This design was run with a modified .lib file in place of the original IHP SG13G2 PDK's. Gate delays, capacitances and power were changed (see the excerpt below), so these are not the results of the original IHP SG13G2. The PDK's .lef, .gds and wire RC files are unchanged.

`src/rtl/logic_op_arbiter.sv`:
```
// Round-robin arbiter sharing one W-bit bitwise logic unit among N requesters.
// Each accepted request runs IDLE -> EXEC -> DONE, so one operation completes every 3 cycles.
module logic_op_arbiter #(
   parameter int unsigned W = 8,
   parameter int unsigned N = 4
) (
   input  logic                   clk,
   input  logic                   rst_n,
   input  logic [N-1:0]           req,
   input  logic [3*N-1:0]         op,
   input  logic [W*N-1:0]         a,
   input  logic [W*N-1:0]         b,
   output logic [N-1:0]           gnt,
   output logic [N-1:0]           done,
   output logic [W-1:0]           result,
   output logic [$clog2(N)-1:0]   result_id,
   output logic                   err,
   output logic                   busy
);

   localparam int unsigned IDW = $clog2(N);
   localparam int unsigned SW  = IDW + 1;

   typedef enum logic [1:0] {
      ST_IDLE = 2'd0,
      ST_EXEC = 2'd1,
      ST_DONE = 2'd2
   } state_e;

   state_e           state_q, state_d;
   logic [IDW-1:0]   ptr_q, ptr_d;
   logic [IDW-1:0]   id_q, id_d;
   logic [2:0]       op_q, op_d;
   logic [W-1:0]     a_q, a_d;
   logic [W-1:0]     b_q, b_d;
   logic [N-1:0]     gnt_q, gnt_d;
   logic [N-1:0]     done_q, done_d;
   logic             err_q, err_d;
   logic [W-1:0]     result_q, result_d;
   logic [IDW-1:0]   result_id_q, result_id_d;
   logic             busy_q, busy_d;

   logic [IDW-1:0]   win;
   logic             win_vld;
   logic [SW-1:0]    scan;
   logic [2:0]       op_sel;
   logic [W-1:0]     a_sel;
   logic [W-1:0]     b_sel;
   logic [W-1:0]     alu_res;
   logic             alu_err;

   // Round-robin scan starting at ptr, wrapping modulo N.
   always_comb begin
      win     = '0;
      win_vld = 1'b0;
      scan    = '0;
      for (int unsigned k = 0; k < N; k++) begin
         scan = SW'(ptr_q) + SW'(k);
         if (scan >= SW'(N)) scan = scan - SW'(N);
         if (!win_vld && req[scan[IDW-1:0]]) begin
            win_vld = 1'b1;
            win     = scan[IDW-1:0];
         end
      end
   end

   // Operand mux for the winning requester.
   always_comb begin
      op_sel = '0;
      a_sel  = '0;
      b_sel  = '0;
      for (int unsigned i = 0; i < N; i++) begin
         if (win == IDW'(i)) begin
            op_sel = op[3*i +: 3];
            a_sel  = a[W*i +: W];
            b_sel  = b[W*i +: W];
         end
      end
   end

   // Shared logic unit operating on the latched operands.
   always_comb begin
      alu_res = '0;
      alu_err = 1'b0;
      case (op_q)
         3'd0: alu_res = a_q & b_q;
         3'd1: alu_res = a_q | b_q;
         3'd2: alu_res = ~a_q;
         3'd3: alu_res = ~(a_q & b_q);
         3'd4: alu_res = ~(a_q | b_q);
         3'd5: alu_res = a_q ^ b_q;
         3'd6: alu_res = a_q ~^ b_q;
         3'd7: alu_err = 1'b1;
      endcase
   end

   always_comb begin
      state_d     = state_q;
      ptr_d       = ptr_q;
      id_d        = id_q;
      op_d        = op_q;
      a_d         = a_q;
      b_d         = b_q;
      gnt_d       = '0;
      done_d      = '0;
      err_d       = 1'b0;
      result_d    = result_q;
      result_id_d = result_id_q;
      case (state_q)
         ST_IDLE: begin
            if (win_vld) begin
               state_d = ST_EXEC;
               id_d    = win;
               op_d    = op_sel;
               a_d     = a_sel;
               b_d     = b_sel;
               gnt_d   = N'(1) << win;
            end
         end
         ST_EXEC: begin
            state_d     = ST_DONE;
            result_d    = alu_res;
            err_d       = alu_err;
            result_id_d = id_q;
            done_d      = N'(1) << id_q;
         end
         ST_DONE: begin
            state_d = ST_IDLE;
            ptr_d   = (id_q == IDW'(N - 1)) ? '0 : id_q + IDW'(1);
         end
         default: state_d = ST_IDLE;
      endcase
      busy_d = (state_d != ST_IDLE);
   end

   always_ff @(posedge clk or negedge rst_n) begin
      if (!rst_n) begin
         state_q     <= ST_IDLE;
         ptr_q       <= '0;
         id_q        <= '0;
         op_q        <= '0;
         a_q         <= '0;
         b_q         <= '0;
         gnt_q       <= '0;
         done_q      <= '0;
         err_q       <= 1'b0;
         result_q    <= '0;
         result_id_q <= '0;
         busy_q      <= 1'b0;
      end else begin
         state_q     <= state_d;
         ptr_q       <= ptr_d;
         id_q        <= id_d;
         op_q        <= op_d;
         a_q         <= a_d;
         b_q         <= b_d;
         gnt_q       <= gnt_d;
         done_q      <= done_d;
         err_q       <= err_d;
         result_q    <= result_d;
         result_id_q <= result_id_d;
         busy_q      <= busy_d;
      end
   end

   assign gnt       = gnt_q;
   assign done      = done_q;
   assign err       = err_q;
   assign result    = result_q;
   assign result_id = result_id_q;
   assign busy      = busy_q;

endmodule

```
`config.mk`:
```
export PLATFORM = ihp-sg13g2
export DESIGN_NAME = logic_op_arbiter
export DESIGN_NICKNAME = d
export VERILOG_FILES = /design/src/rtl/logic_op_arbiter.sv
export SDC_FILE = /design/constraint.sdc
export NUM_CORES = 1
export LEC_CHECK = 0
export BUFFER_PORTS_ARGS = -buffer_cell sg13g2_buf_2
export CORE_AREA = 20 20 133 136
export DETAILED_ROUTE_END_ITERATION = 8
export DIE_AREA = 0 0 153 156
export LIB_FILES = /design/modified/sg13g2_stdcell_typ_1p20V_25C.lib
export PLACE_DENSITY = 0.77
export SYNTH_ARGS = -nofsm -noshare
export SYNTH_HDL_FRONTEND = slang
export SYNTH_SLANG_ARGS = --single-unit
```
`constraint.sdc`:
```
create_clock -name clk -period 1.1 [get_ports clk]
set_input_delay 0.165 -clock clk [delete_from_list [all_inputs] [get_ports clk]]
set_output_delay 0.165 -clock clk [all_outputs]
set_load 0.03 [all_outputs]
```
`ihp-sg13g2_excerpts/config.mk`:
```
# Excerpt of ihp-sg13g2/config.mk
# The design's config.mk overrides what is set with ?=.
export DONT_USE_CELLS += \
sg13g2_lgcp_1 \
sg13g2_sighold \
sg13g2_slgcp_1 \
sg13g2_dfrbp_2
export MIN_ROUTING_LAYER    ?= Metal2
export MAX_ROUTING_LAYER    ?= Metal5
```
`ihp-sg13g2_excerpts/tech.lef`:
```
# Excerpt of ihp-sg13g2/lef/sg13g2_tech.lef
LAYER Metal1
  TYPE ROUTING ;
  DIRECTION HORIZONTAL ;
  PITCH 0.42 ;
  WIDTH 0.16 ;
END Metal1
LAYER Metal2
  TYPE ROUTING ;
  DIRECTION VERTICAL ;
  PITCH 0.48 ;
  WIDTH 0.20 ;
END Metal2
LAYER Metal3
  TYPE ROUTING ;
  DIRECTION HORIZONTAL ;
  PITCH 0.42 ;
  WIDTH 0.20 ;
END Metal3
LAYER Metal4
  TYPE ROUTING ;
  DIRECTION VERTICAL ;
  PITCH 0.48 ;
  WIDTH 0.20 ;
END Metal4
LAYER Metal5
  TYPE ROUTING ;
  DIRECTION HORIZONTAL ;
  PITCH 0.42 ;
  WIDTH 0.20 ;
END Metal5
# Excerpt of ihp-sg13g2/lef/sg13g2_stdcell.lef
SITE CoreSite
  CLASS CORE ;
  SIZE 0.48 BY 3.78 ;
END CoreSite
```
`ihp-sg13g2_excerpts/setRC.tcl`:
```
# Excerpt of ihp-sg13g2/setRC.tcl
# Resistance in kohm and capacitance in pF, per um of wire. Final timing uses extracted values instead.
set_layer_rc -layer Metal2 -resistance 2.53519E-03 -capacitance 1.69121E-04
set_layer_rc -layer Metal3 -resistance 1.54329E-03 -capacitance 1.82832E-04
set_layer_rc -layer Metal4 -resistance 6.31424E-04 -capacitance 1.66454E-04
set_layer_rc -layer Metal5 -resistance 6.84051E-04 -capacitance 8.57431E-05
set_wire_rc -signal -resistance 2.07259E-03 -capacitance 1.73072E-04
set_wire_rc -clock -resistance 2.48603E-03 -capacitance 1.44812E-04
```
`ihp-sg13g2_excerpts/modified/cells.lib`:
```
/* modified .lib: these are not the original PDK's values */
/* An excerpt, not the whole library; the values are the modified ones that the flow read. Cells:
   for some kinds of gate, the type with the most total area after synthesis of run 1. It also
   covers part of the worst setup path after synthesis of run 1. Some of that path's arcs have their
   delay table, with only the index points near the path's slews and loads. Where several tables fit
   an arc's edges, the slowest sets its delay; tables that set no delay on this path are left out.
   Further tables are examples, with their first few index points only. Everything else is left out.
   */
/* /design/modified/sg13g2_stdcell_typ_1p20V_25C.lib (modified) */
library (sg13g2_stdcell_typ_1p20V_25C) {
  delay_model : table_lookup;
  capacitive_load_unit (1,pf);
  leakage_power_unit : "1pW";
  time_unit : "1ns";
  voltage_unit : "1V";
  nom_voltage : 1.2;
  power_lut_template (POWER_7x7ds1) {
    variable_1 : input_transition_time;
    variable_2 : total_output_net_capacitance;
  }
  lu_table_template (TIMING_DELAY_7x7ds1) {
    variable_1 : input_net_transition;
    variable_2 : total_output_net_capacitance;
  }
  power_lut_template (passive_POWER_7x1ds1) {
    variable_1 : input_transition_time;
  }
  cell (sg13g2_a21o_1) {
    area : 12.7008;
    pin (X) {
      direction : "output";
      function : "((A1*A2)+B1)";
      timing () {
        related_pin : "A1";
        timing_sense : positive_unate;
        timing_type : combinational;
        when : "!B1";
        cell_fall (TIMING_DELAY_7x7ds1) {
          index_1 ("0.0186, 0.0966");
          index_2 ("0.001, 0.0234, 0.039");
          values ( \
            "0.0773063, 0.130763, 0.160758", \
            "0.102408, 0.156433, 0.186577" \
          );
        }
      }
    }
    pin (A1) {
      direction : "input";
      capacitance : 0.00312522;
    }
    pin (A2) {
      direction : "input";
      capacitance : 0.00322844;
    }
    pin (B1) {
      direction : "input";
      capacitance : 0.00302637;
    }
  }
  cell (sg13g2_a21oi_1) {
    area : 9.072;
    cell_leakage_power : 119.056;
    pin (Y) {
      direction : "output";
      function : "!((A1*A2)+B1)";
      internal_power () {
        related_pin : "B1";
        rise_power (POWER_7x7ds1) {
          index_1 ("0.0186, 0.0966, 0.174");
          index_2 ("0.001, 0.0234");
          values ( \
            "0.00233707, 0.00280336", \
            "0.00227512, 0.00254401", \
            "0.0024356, 0.00246423" \
          );
        }
      }
    }
    pin (A1) {
      direction : "input";
      capacitance : 0.00346601;
    }
    pin (A2) {
      direction : "input";
      capacitance : 0.00350691;
    }
    pin (B1) {
      direction : "input";
      capacitance : 0.00331003;
    }
  }
  cell (sg13g2_and3_1) {
    area : 12.7008;
    cell_leakage_power : 149.595;
    pin (X) {
      direction : "output";
      function : "(A*B*C)";
      timing () {
        related_pin : "A";
        timing_sense : positive_unate;
        timing_type : combinational;
        cell_rise (TIMING_DELAY_7x7ds1) {
          index_1 ("0.0186, 0.0966");
          index_2 ("0.001, 0.0234");
          values ( \
            "0.110577, 0.203575", \
            "0.149691, 0.243316" \
          );
        }
      }
    }
    pin (A) {
      direction : "input";
      capacitance : 0.00243429;
    }
    pin (B) {
      direction : "input";
      capacitance : 0.00241383;
    }
    pin (C) {
      direction : "input";
      capacitance : 0.00242158;
    }
  }
  cell (sg13g2_buf_1) {
    area : 7.2576;
    cell_leakage_power : 130.174;
    pin (X) {
      direction : "output";
      function : "A";
    }
    pin (A) {
      direction : "input";
      capacitance : 0.00194652;
    }
  }
  cell (sg13g2_buf_8) {
    area : 23.5872;
    pin (X) {
      direction : "output";
      function : "A";
      timing () {
        related_pin : "A";
        timing_sense : positive_unate;
        timing_type : combinational;
        cell_rise (TIMING_DELAY_7x7ds1) {
          index_1 ("0.0186, 0.0966, 0.174");
          index_2 ("0.001, 0.1872");
          values ( \
            "0.0592226, 0.136434", \
            "0.0992992, 0.177757", \
            "0.125373, 0.205911" \
          );
        }
        cell_fall (TIMING_DELAY_7x7ds1) {
          index_1 ("0.0186, 0.0966");
          index_2 ("0.001, 0.1872");
          values ( \
            "0.0668232, 0.136299", \
            "0.10621, 0.176968" \
          );
        }
      }
    }
    pin (A) {
      direction : "input";
      capacitance : 0.00736657;
    }
  }
  cell (sg13g2_dfrbpq_1) {
    area : 48.9888;
    cell_leakage_power : 495.201;
    pin (Q) {
      direction : "output";
      function : "IQ";
      timing () {
        related_pin : "CLK";
        timing_sense : non_unate;
        timing_type : rising_edge;
        cell_fall (TIMING_DELAY_7x7ds1) {
          index_1 ("0.0186, 0.0966");
          index_2 ("0.001, 0.0234");
          values ( \
            "0.185142, 0.250942", \
            "0.230273, 0.296224" \
          );
        }
      }
    }
    pin (CLK) {
      direction : "input";
      capacitance : 0.00271429;
      internal_power () {
        rise_power (passive_POWER_7x1ds1) {
          index_1 ("0.0186, 0.0966, 0.174");
          values ( \
            "0.00994212, 0.00959445, 0.00961821" \
          );
        }
      }
    }
    pin (D) {
      direction : "input";
      capacitance : 0.00139123;
    }
    pin (RESET_B) {
      direction : "input";
      capacitance : 0.00498493;
    }
    ff (IQ,IQN) {
      clear : "RESET_B'";
      clocked_on : "CLK";
      next_state : "D";
    }
  }
  cell (sg13g2_inv_1) {
    area : 5.4432;
    cell_leakage_power : 93.2447;
    pin (Y) {
      direction : "output";
      function : "!(A)";
      timing () {
        related_pin : "A";
        timing_sense : negative_unate;
        timing_type : combinational;
        cell_rise (TIMING_DELAY_7x7ds1) {
          index_1 ("0.0186, 0.0966, 0.174");
          index_2 ("0.001, 0.0234");
          values ( \
            "0.0152179, 0.0628237", \
            "0.0294767, 0.0942605", \
            "0.0365999, 0.119162" \
          );
        }
      }
    }
    pin (A) {
      direction : "input";
      capacitance : 0.00309685;
    }
  }
  cell (sg13g2_mux2_1) {
    area : 18.144;
    cell_leakage_power : 236.485;
    pin (X) {
      direction : "output";
      function : "(!S*A0)+(S*A1)";
      timing () {
        related_pin : "S";
        timing_sense : negative_unate;
        timing_type : combinational;
        when : "(A0 * !A1)";
        cell_fall (TIMING_DELAY_7x7ds1) {
          index_1 ("0.0186, 0.0966");
          index_2 ("0.001, 0.0234, 0.039");
          values ( \
            "0.135835, 0.20059, 0.235995", \
            "0.168552, 0.233237, 0.268761" \
          );
        }
      }
    }
    pin (A0) {
      direction : "input";
      capacitance : 0.00311422;
    }
    pin (A1) {
      direction : "input";
      capacitance : 0.00323076;
    }
    pin (S) {
      direction : "input";
      capacitance : 0.00565635;
    }
  }
  cell (sg13g2_nand2_1) {
    area : 7.2576;
    cell_leakage_power : 99.9321;
    pin (Y) {
      direction : "output";
      function : "!(A*B)";
      timing () {
        related_pin : "A";
        timing_sense : negative_unate;
        timing_type : combinational;
        cell_rise (TIMING_DELAY_7x7ds1) {
          index_1 ("0.0186, 0.0966, 0.174");
          index_2 ("0.001, 0.0234, 0.039");
          values ( \
            "0.0156754, 0.0599336, 0.0897662", \
            "0.0301569, 0.089364, 0.120261", \
            "0.0373837, 0.112683, 0.147269" \
          );
        }
      }
    }
    pin (A) {
      direction : "input";
      capacitance : 0.00245304;
    }
    pin (B) {
      direction : "input";
      capacitance : 0.0025314;
    }
  }
  cell (sg13g2_nor2_1) {
    area : 7.2576;
    cell_leakage_power : 95.362;
    pin (Y) {
      direction : "output";
      function : "!(A+B)";
    }
    pin (A) {
      direction : "input";
      capacitance : 0.00334475;
    }
    pin (B) {
      direction : "input";
      capacitance : 0.00321097;
    }
  }
  cell (sg13g2_nor2_2) {
    area : 10.8864;
    pin (Y) {
      direction : "output";
      function : "!(A+B)";
      timing () {
        related_pin : "B";
        timing_sense : negative_unate;
        timing_type : combinational;
        cell_fall (TIMING_DELAY_7x7ds1) {
          index_1 ("0.0186, 0.0966");
          index_2 ("0.001, 0.0234, 0.039");
          values ( \
            "0.0201522, 0.0485626, 0.066356", \
            "0.039406, 0.0887908, 0.111629" \
          );
        }
      }
    }
    pin (A) {
      direction : "input";
      capacitance : 0.00638365;
    }
    pin (B) {
      direction : "input";
      capacitance : 0.00616475;
    }
  }
  cell (sg13g2_o21ai_1) {
    area : 9.072;
    cell_leakage_power : 92.4472;
    pin (Y) {
      direction : "output";
      function : "!((A1+A2)*B1)";
      timing () {
        related_pin : "A1";
        timing_sense : negative_unate;
        timing_type : combinational;
        cell_rise (TIMING_DELAY_7x7ds1) {
          index_1 ("0.0186, 0.0966, 0.174");
          index_2 ("0.001, 0.0234, 0.039");
          values ( \
            "0.0748625, 0.250462, 0.370702", \
            "0.10679, 0.286756, 0.407313", \
            "0.12755, 0.317817, 0.438815" \
          );
        }
      }
      internal_power () {
        related_pin : "B1";
        rise_power (POWER_7x7ds1) {
          index_1 ("0.0186, 0.0966");
          index_2 ("0.001, 0.0234, 0.039");
          values ( \
            "0.00207137, 0.00269951, 0.00269018", \
            "0.00188378, 0.00241082, 0.00245849" \
          );
        }
      }
    }
    pin (A1) {
      direction : "input";
      capacitance : 0.00300068;
    }
    pin (A2) {
      direction : "input";
      capacitance : 0.00297313;
    }
    pin (B1) {
      direction : "input";
      capacitance : 0.00285657;
    }
  }
  cell (sg13g2_or3_1) {
    area : 12.7008;
    cell_leakage_power : 132.896;
    pin (X) {
      direction : "output";
      function : "(A+B+C)";
      timing () {
        related_pin : "A";
        timing_sense : positive_unate;
        timing_type : combinational;
        cell_rise (TIMING_DELAY_7x7ds1) {
          index_1 ("0.0186, 0.0966");
          index_2 ("0.001, 0.0234, 0.039");
          values ( \
            "0.0516451, 0.105758, 0.140726", \
            "0.0843536, 0.138782, 0.173718" \
          );
        }
      }
    }
    pin (A) {
      direction : "input";
      capacitance : 0.00282771;
    }
    pin (B) {
      direction : "input";
      capacitance : 0.00275512;
    }
    pin (C) {
      direction : "input";
      capacitance : 0.00261936;
    }
  }
  cell (sg13g2_xor2_1) {
    area : 14.5152;
    cell_leakage_power : 247.655;
    pin (X) {
      direction : "output";
      function : "(A^B)";
      timing () {
        related_pin : "A";
        timing_sense : non_unate;
        timing_type : combinational;
        cell_rise (TIMING_DELAY_7x7ds1) {
          index_1 ("0.0186, 0.0966");
          index_2 ("0.001, 0.0234, 0.039");
          values ( \
            "0.0569644, 0.184947, 0.272602", \
            "0.0847194, 0.217054, 0.304994" \
          );
        }
      }
    }
    pin (A) {
      direction : "input";
      capacitance : 0.00517074;
    }
    pin (B) {
      direction : "input";
      capacitance : 0.00462205;
    }
  }
}
```
The following results are with the modified .lib, not the original.
=== Word-level counts from Yosys, hierarchy flattened ===
Cells that the tools add are included.

* Input port bits: 82
* Register bits after elaboration: 45
* Output and inout port bits: 20
* Logic and storage cells: 102

* $add $sub $neg: 8
* Order comparisons: 8
* Equal/unequal tests: 13
* Reductions and logical operators: 11
* Bitwise gates (word level): 7
* Shift-type cells: 2
* Multiplexer cells: 41

{| class="wikitable"
|+ Operators by type and width
! kind !! count
|-
| 8-bit two-way mux || 8
|-
| 8-bit one-hot mux with 7 select lines || 1
|-
| 8-bit NOT || 3
|-
| 2-bit two-way mux || 10
|-
| 3-bit equality test, second input constant || 4
|-
| 2-bit by 3-bit less-than comparator with 1-bit output, second input constant || 4
|-
| 3-bit two-way mux || 4
|-
| 4-bit two-way mux || 3
|-
| 1-bit two-way mux || 10
|-
| 3-bit >= comparator, second input constant || 3
|-
| 8-bit bitwise AND || 1
|-
| 1-bit binary-select mux with 2-bit select || 4
|-
| 2-bit equality test, second input constant || 4
|-
| 8-bit OR || 1
|-
| 1-bit by 2-bit << shifter with 4-bit output, first input constant || 2
|-
| 2-bit by 1-bit subtractor with 2-bit output, second input constant || 4
|-
| 8-bit XNOR || 1
|-
| 8-bit bitwise XOR || 1
|-
| 2-bit by 2-bit adder with 3-bit output, second input constant || 2
|-
| 3-bit by 2-bit equality test with 1-bit output, second input constant || 2
|-
| 2-bit by 1-bit equality test with 1-bit output, second input constant || 2
|-
| 2-bit zero test || 2
|-
| 2-bit one-hot mux with 2 select lines || 1
|-
| 2-bit by 1-bit adder with 3-bit output, second input constant || 1
|-
| other kinds (8) || 12
|}

=== Longest topological paths before layout ===
Gate-level depths: netlist of run 1.

* Depth after elaboration: 19
* Mapped depth: 9
* Gate-level depth less buffers: 6

=== Worst setup path before layout of run 1 ===
OpenSTA, ideal clock, no wires.

* Path kind: flip-flop to flip-flop
* Start: reg ptr_q[1]
* End: reg a_q[0]
* Arrival time: 0.918 ns
* Setup slack: 0.041 ns
* Setup time: 0.141 ns
* Period minus slack after synthesis: 1.059 ns
* Required time: 0.959 ns
* Buffers on the path: 2
* Stages on the path, launching flop included: 8
* Cell sequence: dfrbpq_1 > buf_8 > mux2_1 > nor2_2 > nor3_2 > buf_8 > mux2_1 > a21o_1

* Cells in the longest elaborated chain, start to end: 19
* Elaborated cells between the ends (all ways): 46
* Classes of those cells: 7 x add/sub; 4 x order compare; 3 x eq/ne; 24 x mux; 8 x reduce/logical

{| class="wikitable"
|+ Ends and longest elaborated chain
! element !! RTL line !! RTL
|-
| from (decl) || 31 || <nowiki>logic [IDW-1:0] ptr_q, ptr_d;</nowiki>
|-
| from (signal assigned) || 152 || <nowiki>ptr_q <= ptr_d;</nowiki>
|-
| parallel branches: the longest is 19 deep, another holds 2-bit by 1-bit adder with 3-bit output || - ||
|-
| to (signal assigned) || 142 || <nowiki>a_q <= '0;</nowiki>
|-
| to (signal assigned) || 155 || <nowiki>a_q <= a_d;</nowiki>
|-
| to (decl) || 34 || <nowiki>logic [W-1:0] a_q, a_d;</nowiki>
|}

Parallel ways; which one is timed is not known. The select of a mux whose other input is x is not followed.
A chain may end at the register's enable or synchronous reset.

=== Final worst setup path of run 1 ===
* Start: reg ptr_q[1]
* End: reg b_q[3]

* Cells in the longest elaborated chain, start to end: 19
* Elaborated cells between the ends (all ways): 46
* Classes of those cells: 7 x add/sub; 4 x order compare; 3 x eq/ne; 24 x mux; 8 x reduce/logical

{| class="wikitable"
|+ Ends and longest elaborated chain
! element !! RTL line !! RTL
|-
| parallel branches: the longest is 19 deep, another holds 2-bit by 1-bit adder with 3-bit output || - ||
|-
| to (signal assigned) || 143 || <nowiki>b_q <= '0;</nowiki>
|-
| to (signal assigned) || 156 || <nowiki>b_q <= b_d;</nowiki>
|-
| to (decl) || 35 || <nowiki>logic [W-1:0] b_q, b_d;</nowiki>
|}

Parallel ways; which one is timed is not known. The select of a mux whose other input is x is not followed.

=== Cells and area after synthesis of run 1, for the excerpt's cell types ===
{| class="wikitable"
|+ Cells by type
! library cell !! count !! area of all instances (um^2)
|-
| dfrbpq_1 || 45 || 2204.5
|-
| a21oi_1 || 46 || 417.3
|-
| o21ai_1 || 45 || 408.2
|-
| nand2_1 || 35 || 254.0
|-
| mux2_1 || 10 || 181.4
|-
| buf_1 || 24 || 174.2
|-
| inv_1 || 30 || 163.3
|-
| nor2_1 || 22 || 159.7
|-
| buf_8 || 6 || 141.5
|-
| xor2_1 || 8 || 116.1
|-
| a21o_1 || 9 || 114.3
|-
| and3_1 || 2 || 25.4
|-
| or3_1 || 1 || 12.7
|-
| nor2_2 || 1 || 10.9
|-
| other types (16) || 159 || 1726.8
|-
| total || 443 || 6110.4
|}

=== Cell delays on the worst setup path before layout of run 1 ===
OpenSTA, ideal clock, no wires.

* Path kind: flip-flop to flip-flop
* Clock arrival at the launching flip-flop: 0.0000 ns

{| class="wikitable"
|+ Arcs
! library cell !! timing arc !! edge in and out !! input transition (ns) !! fanout !! load (pF) !! arc delay (ns)
|-
| dfrbpq_1 || CLK to Q || rise to fall || 0.0000 || 1 || 0.0072 || 0.1927
|-
| buf_8 || A to X || fall to fall || 0.0389 || 10 || 0.0341 || 0.0895
|-
| mux2_1 || S to X || fall to rise || 0.0306 || 2 || 0.0083 || 0.1404
|-
| nor2_2 || B to Y || rise to fall || 0.0507 || 2 || 0.0094 || 0.0419
|-
| nor3_2 || B to Y || fall to rise || 0.0284 || 1 || 0.0075 || 0.0988
|-
| buf_8 || A to X || rise to rise || 0.0904 || 10 || 0.0540 || 0.1184
|-
| mux2_1 || S to X || rise to fall || 0.0453 || 1 || 0.0031 || 0.1532
|-
| a21o_1 || A1 to X || fall to fall || 0.0345 || 1 || 0.0014 || 0.0834
|}

* Arrival time: 0.9183 ns
* Required time: 0.9590 ns
* Setup slack: 0.0407 ns

The following results are with the modified .lib, not the original.
==> results_dict.tcl, run 1 <==
set metrics [dict create \
    synth.yosys.seq_area_share 0.361 \
    cts.path.max_buffers 2 \
    setup_violations 19 \
    initial_core_util 0.494 \
    vias_per_cell 6.08 \
    drv_fanout 0 \
    cp-end-kind "flip-flop" \
    status "finished with violations" \
    maxCapViolations 0 \
    hold_viol_final 0 \
    drt_pass1_iterations 4 \
    nFillCells 646 \
    clock-sinks 45 \
    fin_crit_ns 1.15 \
    syn-num-nets 525 \
    core_area_mm2 0.0124 \
    drv_slew 0 \
    die_h_um 156 \
    min_period_over_period 1.05 \
    clockPowerShare 0.074 \
    cts_max_level 3 \
    io_buffers 101 \
    power_density_mw_per_mm2 1160 \
    synth_most_common_cell "a21oi_1" \
    grt_pass1_vias 3593 \
    cp_data_arrival_time_ns 1.25 \
    cts_tree "built" \
    ant_nets 0 \
    dpl-instance-area_mm2 0.00721 \
    grtUsageTotal 0.0848 \
    ir_drop_v 0.00971 \
    fp-row-count 29 \
    sw_frac_of_total 0.357 \
    drive_above_1_share 0.290 \
    path_max_fanout 7 \
    boundaryPins 102 \
    layout_setup_ws_ns -0.0548 \
    ys_ff_latch 45 \
    hold_path_class "input pin to flip-flop" \
    area_delta_synth_final_pct 28.8 \
    grt_overflow 0 \
    tightest_slew_ns 0.217 \
    ys.flop_type "dfrbpq_1" \
    violations "negative setup slack" \
    critical_path.startpoint_type "flip-flop" \
    timing.fmax_mhz 866 \
    root_buffer "buf_4" \
    design_area_mm2 0.00787 \
    clock_skew_ns 0.00663 \
    numCtsBuffers 9 \
    synth_area_mm2 0.00611 \
    yosysWarnings 1 \
    hpwl_um 12600 \
    seq_power_share 0.368 \
    p_sw_mw 3.25 \
    synthCells 443 \
    intPower_mw 5.87 \
    wl_um 15500 \
    cp.required_ns 1.20 \
    routabilityCongestion 0.523 \
    yosys-top-cells-count "a21oi_1 (46), dfrbpq_1 (45), o21ai_1 (45), nand2_1 (35), inv_1 (30)" \
    rsz0062_at_grt "true" \
    yosysTopAreaCellShare 0.361 \
    ys_types 30 \
    first_iter_violations 252 \
    synth_area_leader_cell "dfrbpq_1" \
    max-slew-margin-rel 0.913 \
    dieArea_mm2 0.0239 \
    diodes 0 \
    wl_per_cell_um 25.3 \
    crit_type "flip-flop to flip-flop" \
    grt_max_degree 9 \
    tap_cells 0 \
    via_count 3735 \
    grt_pass1_wl_um 23200 \
    drcViolationCount 0 \
    place_ws_ns -0.129 \
    total_leakage_power_nw 289 \
    clk_latency_ns 0.24 \
    fp.dieW_um 153 \
    clk_pin_slew_ns 0.05 \
    cts_hold_buf 0 \
    syn_area_per_cell_um2 13.8 \
    combPwrFrac 0.558 \
    nets 695 \
    yosys-top-cells-area "dfrbpq_1 (36%), a21oi_1 (6.8%), o21ai_1 (6.7%), a221oi_1 (4.8%), nand2_1 (4.2%)" \
    grt_antenna_before_repair 0 \
]
[kinds of logic after synthesis]
kind of cell | share of synthesized area
xor+xnor | 0.0190
simple gates | 0.241
flops | 0.361
mux | 0.0297
compound gates | 0.224
buf+inv | 0.125
[area by class of cell]
class                      count  area [um2]  area share
multi-input combinational    311        3240       0.412
sequential                    45        2210       0.281
timing repair buffer         213        2070       0.263
inverter                      33         200      0.0254
clock buffer                   9         131      0.0166
clock inverter                 3        16.3     0.00208
[state kept, by name (all words and copies together), names as in the netlist]
register   flops
a_q            8
b_q            8
result         8
done           4
gnt            4
op_q           3
id_q           2
ptr_q          2
result_id      2
state_q        2
busy           1
err            1
[worst max-delay path, stage by stage (launching register included)]
cell      delay, ns
dfrbpq_2       0.26
buf_8          0.10
a21oi_1        0.05
o21ai_1        0.14
a22oi_1        0.09
buf_2          0.12
buf_8          0.10
nor2_1         0.07
a21o_1         0.09
[worst paths after layout]
kind                            startpoint         to  slack (ns)  cells past startpoint
worst max-delay path              ptr_q[1]     b_q[3]       -0.05                      8
worst min-delay path                 a[18]     a_q[2]        0.16                      4
worst max register to register    ptr_q[1]     b_q[3]       -0.05                      8
worst min register to register   result[6]  result[6]        0.31                      2
max in group asynchronous            rst_n    done[1]        0.58                      3
min in group asynchronous            rst_n     a_q[3]        0.33                      2
[layer usage]
layer / share of wire / vias to the layer above / global-route usage / wire (um)
Metal1: - / 1928 / - / -
Metal2: 0.56 / 1680 / 0.236 / 8740
Metal3: 0.39 / 127 / 0.119 / 6060
Metal4: 0.047 / 0 / 0 / 727
Metal5: 0 / - / 0 / 0
[power groups by stage]
stage	Combinational (mW)	Clock (mW)	Sequential, mW
global route	5.48	0.755	3.42
CTS	4.57	0.695	3.34
detailed placement	4.35	0	3.36
global placement	4.21	0	3.32
finish	5.09	0.678	3.35
floorplan	3.33	0	3.32
[cells in the final DEF, fill, tap and decap left out, drive strengths merged, types with 2 or more instances in the layout]
cell type,netlist,layout
a21o,9,9
a21oi,46,46
a221oi,20,20
a22oi,13,13
and3,2,2
buf,54,222
dfrbpq,45,45
inv,33,36
mux2,10,10
nand2,35,35
nand2b,7,7
nand3,28,28
nand3b,19,19
nor2,23,23
nor2b,16,16
nor3,17,17
nor4,11,11
o21ai,45,45
xor2,8,8
[through the flow]
| step | instances | setup TNS (ns) | utilization | power (mW) | hold WS (ns) |
|---|---|---|---|---|---|
| after detailed placement | 590 | -1.65 | 0.583 | 7.71 | 0.305 |
| after CTS | 606 | -1.02 | 0.609 | 8.61 | 0.142 |
| after floorplan | 443 | 0 | - | 6.65 | 0.281 |
| after global placement | 590 | -0.454 | 0.583 | 7.53 | 0.300 |
| final | 614 | -0.676 | 0.636 | 9.12 | 0.161 |
| after global routing | 614 | -1.93 | 0.636 | 9.65 | 0.135 |
[timing repair]
item                       CTS  global route
resized for setup           21            44
setup endpoints to repair   21            29
setup buffers                5             9
pin swaps                    9            20
No activity file was read; power rests on OpenSTA's default activity.
==> run 2, diff against run 1 <==
--- a/config.mk
+++ b/config.mk
@@ -11,6 +11,8 @@
 export DIE_AREA = 0 0 153 156
 export LIB_FILES = /design/modified/sg13g2_stdcell_typ_1p20V_25C.lib
 export PLACE_DENSITY = 0.77
+export SLEW_MARGIN = 20
 export SYNTH_ARGS = -nofsm -noshare
 export SYNTH_HDL_FRONTEND = slang
 export SYNTH_SLANG_ARGS = --single-unit
+export TNS_END_PERCENT = 5
The following results are with the modified .lib, not the original.
==> results_dict.tcl, run 2 (same netlist as run 1, synthesis figures left out) <==
set metrics [dict create \
    routabilityCongestion 0.523 \
    drt_pass1_iterations 4 \
    multi_input_area_mm2 0.00321 \
    cts_tree "built" \
    grt_antenna_before_repair 0 \
    boundaryPins 102 \
    final_cell_mix "buf_2 (125), buf_1 (74), o21ai_1 (45)" \
    place_ws_ns -0.129 \
    violations "negative setup slack" \
    fp.dieW_um 153 \
    status "finished with violations" \
    grt_pass1_wl_um 23100 \
    clk_latency_ns 0.24 \
    fp-row-count 29 \
    ant_nets 0 \
    nets 696 \
    crit_path_start "ptr_q[1]" \
    rr_worst_depth 7 \
    seqCellArea_mm2 0.00221 \
    fin_cells 615 \
    hpwl_um 12600 \
    min_period_over_period 1.05 \
    clock_skew_ns 0.00749 \
    drive_above_1_share 0.273 \
    io_buffers 101 \
    cp.required_ns 1.19 \
    ir_drop_v 0.0117 \
    max-slew-margin-rel 0.907 \
    nFillCells 660 \
    hold_viol_final 0 \
    reg2reg_from "ptr_q[1]" \
    grt_pass1_vias 3580 \
    tap_cells 0 \
    post-place-cells 590 \
    critical_path.startpoint_type "flip-flop" \
    dieArea_mm2 0.0239 \
    setup_violations 19 \
    drcViolationCount 0 \
    design_area_mm2 0.00777 \
    cts.path.max_buffers 2 \
    path_max_fanout 8 \
    cp-end-kind "flip-flop" \
    vias_per_cell 6.10 \
    drv_slew 0 \
    first_iter_violations 305 \
    setup.worst_path.end "a_q[6]" \
    hold_path_class "input pin to flip-flop" \
    cp_data_arrival_time_ns 1.25 \
    timing.fmax_mhz 867 \
    clock-sinks 45 \
    finalSetupTns_ns -0.666 \
    rsz0062_at_grt "true" \
    die_h_um 156 \
    cts_hold_buf 0 \
    clk_pin_slew_ns 0.05 \
    r2r_slack_ns -0.05 \
    total_leakage_power_nw 289 \
    crit-reg2reg-capture "a_q[6]" \
    layout_commonest_cell "buf_2" \
    crit_type "flip-flop to flip-flop" \
    grt_max_degree 9 \
    fin_crit_ns 1.15 \
    numCtsBuffers 9 \
    area_delta_synth_final_pct 27.1 \
    whs_ns 0.153 \
    initial_core_util 0.494 \
    root_buffer "buf_4" \
    via_count 3751 \
    layout_setup_ws_ns -0.0537 \
    wl_per_cell_um 24.8 \
    power_density_mw_per_mm2 1150 \
    drv_fanout 0 \
    grt_overflow 0 \
    diodes 0 \
    grtUsageTotal 0.0846 \
    tightest_slew_ns 0.234 \
    cts_max_level 3 \
    wl_um 15300 \
    maxCapViolations 0 \
    core_area_mm2 0.0124 \
    dpl-instance-area_mm2 0.00721 \
]
## run 2: cell types whose count changed in the layout (fill, tap and decap cells not counted)
cell / previous run / this run
buf_1: 67 / 74
buf_2: 127 / 125
buf_8: 14 / 12
nor2_1: 20 / 22
nor2_2: 3 / 1
nor4_1: 4 / 6
nor4_2: 7 / 5
buf_16: 1 / 0
buf_4: 13 / 12
## run 2: layout make-up
cell class                 count  area share
clock buffer                   9      0.0168
multi-input combinational    311       0.414
timing repair buffer         214       0.257
sequential                    45       0.284
inverter                      33      0.0257
clock inverter                 3     0.00210
## run 2: what timing repair did
action / CTS / global route
pin swaps: 13 / 20
setup buffers: 2 / 12
resized for setup: 15 / 36
setup endpoints to repair: 21 / 29
## run 2: power by group
part	switching, mW	internal (mW)	total [mW]
sequential	0.441	2.91	3.35
combinational	2.44	2.49	4.92
clock	0.345	0.339	0.685
## run 2: critical path, cell delays in order (launching register included)
cell and delay, ns:
dfrbpq_2 0.25, buf_2 0.11, nor2_1 0.06, buf_2 0.10, buf_4 0.11, nor4_1 0.19, o21ai_1 0.12, a22oi_1 0.07
## run 2: how the worst min path moves through the flow
stage	depth (start not counted)	start	slack, ns	endpoint
after floorplan	0	rst_n	0.28	a_q[0]
after global placement	2	result[6]	0.30	result[6]
after global routing	4	b[17]	0.13	b_q[1]
final	4	b[17]	0.15	b_q[1]
after CTS	4	b[17]	0.14	b_q[1]
after detailed placement	2	result[6]	0.31	result[6]
## run 2: per-layer routing
layer	vias up	global-route usage	routed length (um)
Metal2	1675	0.236	8740
Metal4	2	0	574
Metal1	1934	-	-
Metal3	140	0.118	5950
Metal5	-	0	18
## run 2: metrics by stage
stage                     total power, mW  utilization
after floorplan                      6.65            -
after global placement               7.53        0.583
after detailed placement             7.71        0.583
after CTS                            8.51        0.603
after global routing                 9.48        0.628
final                                8.96        0.628
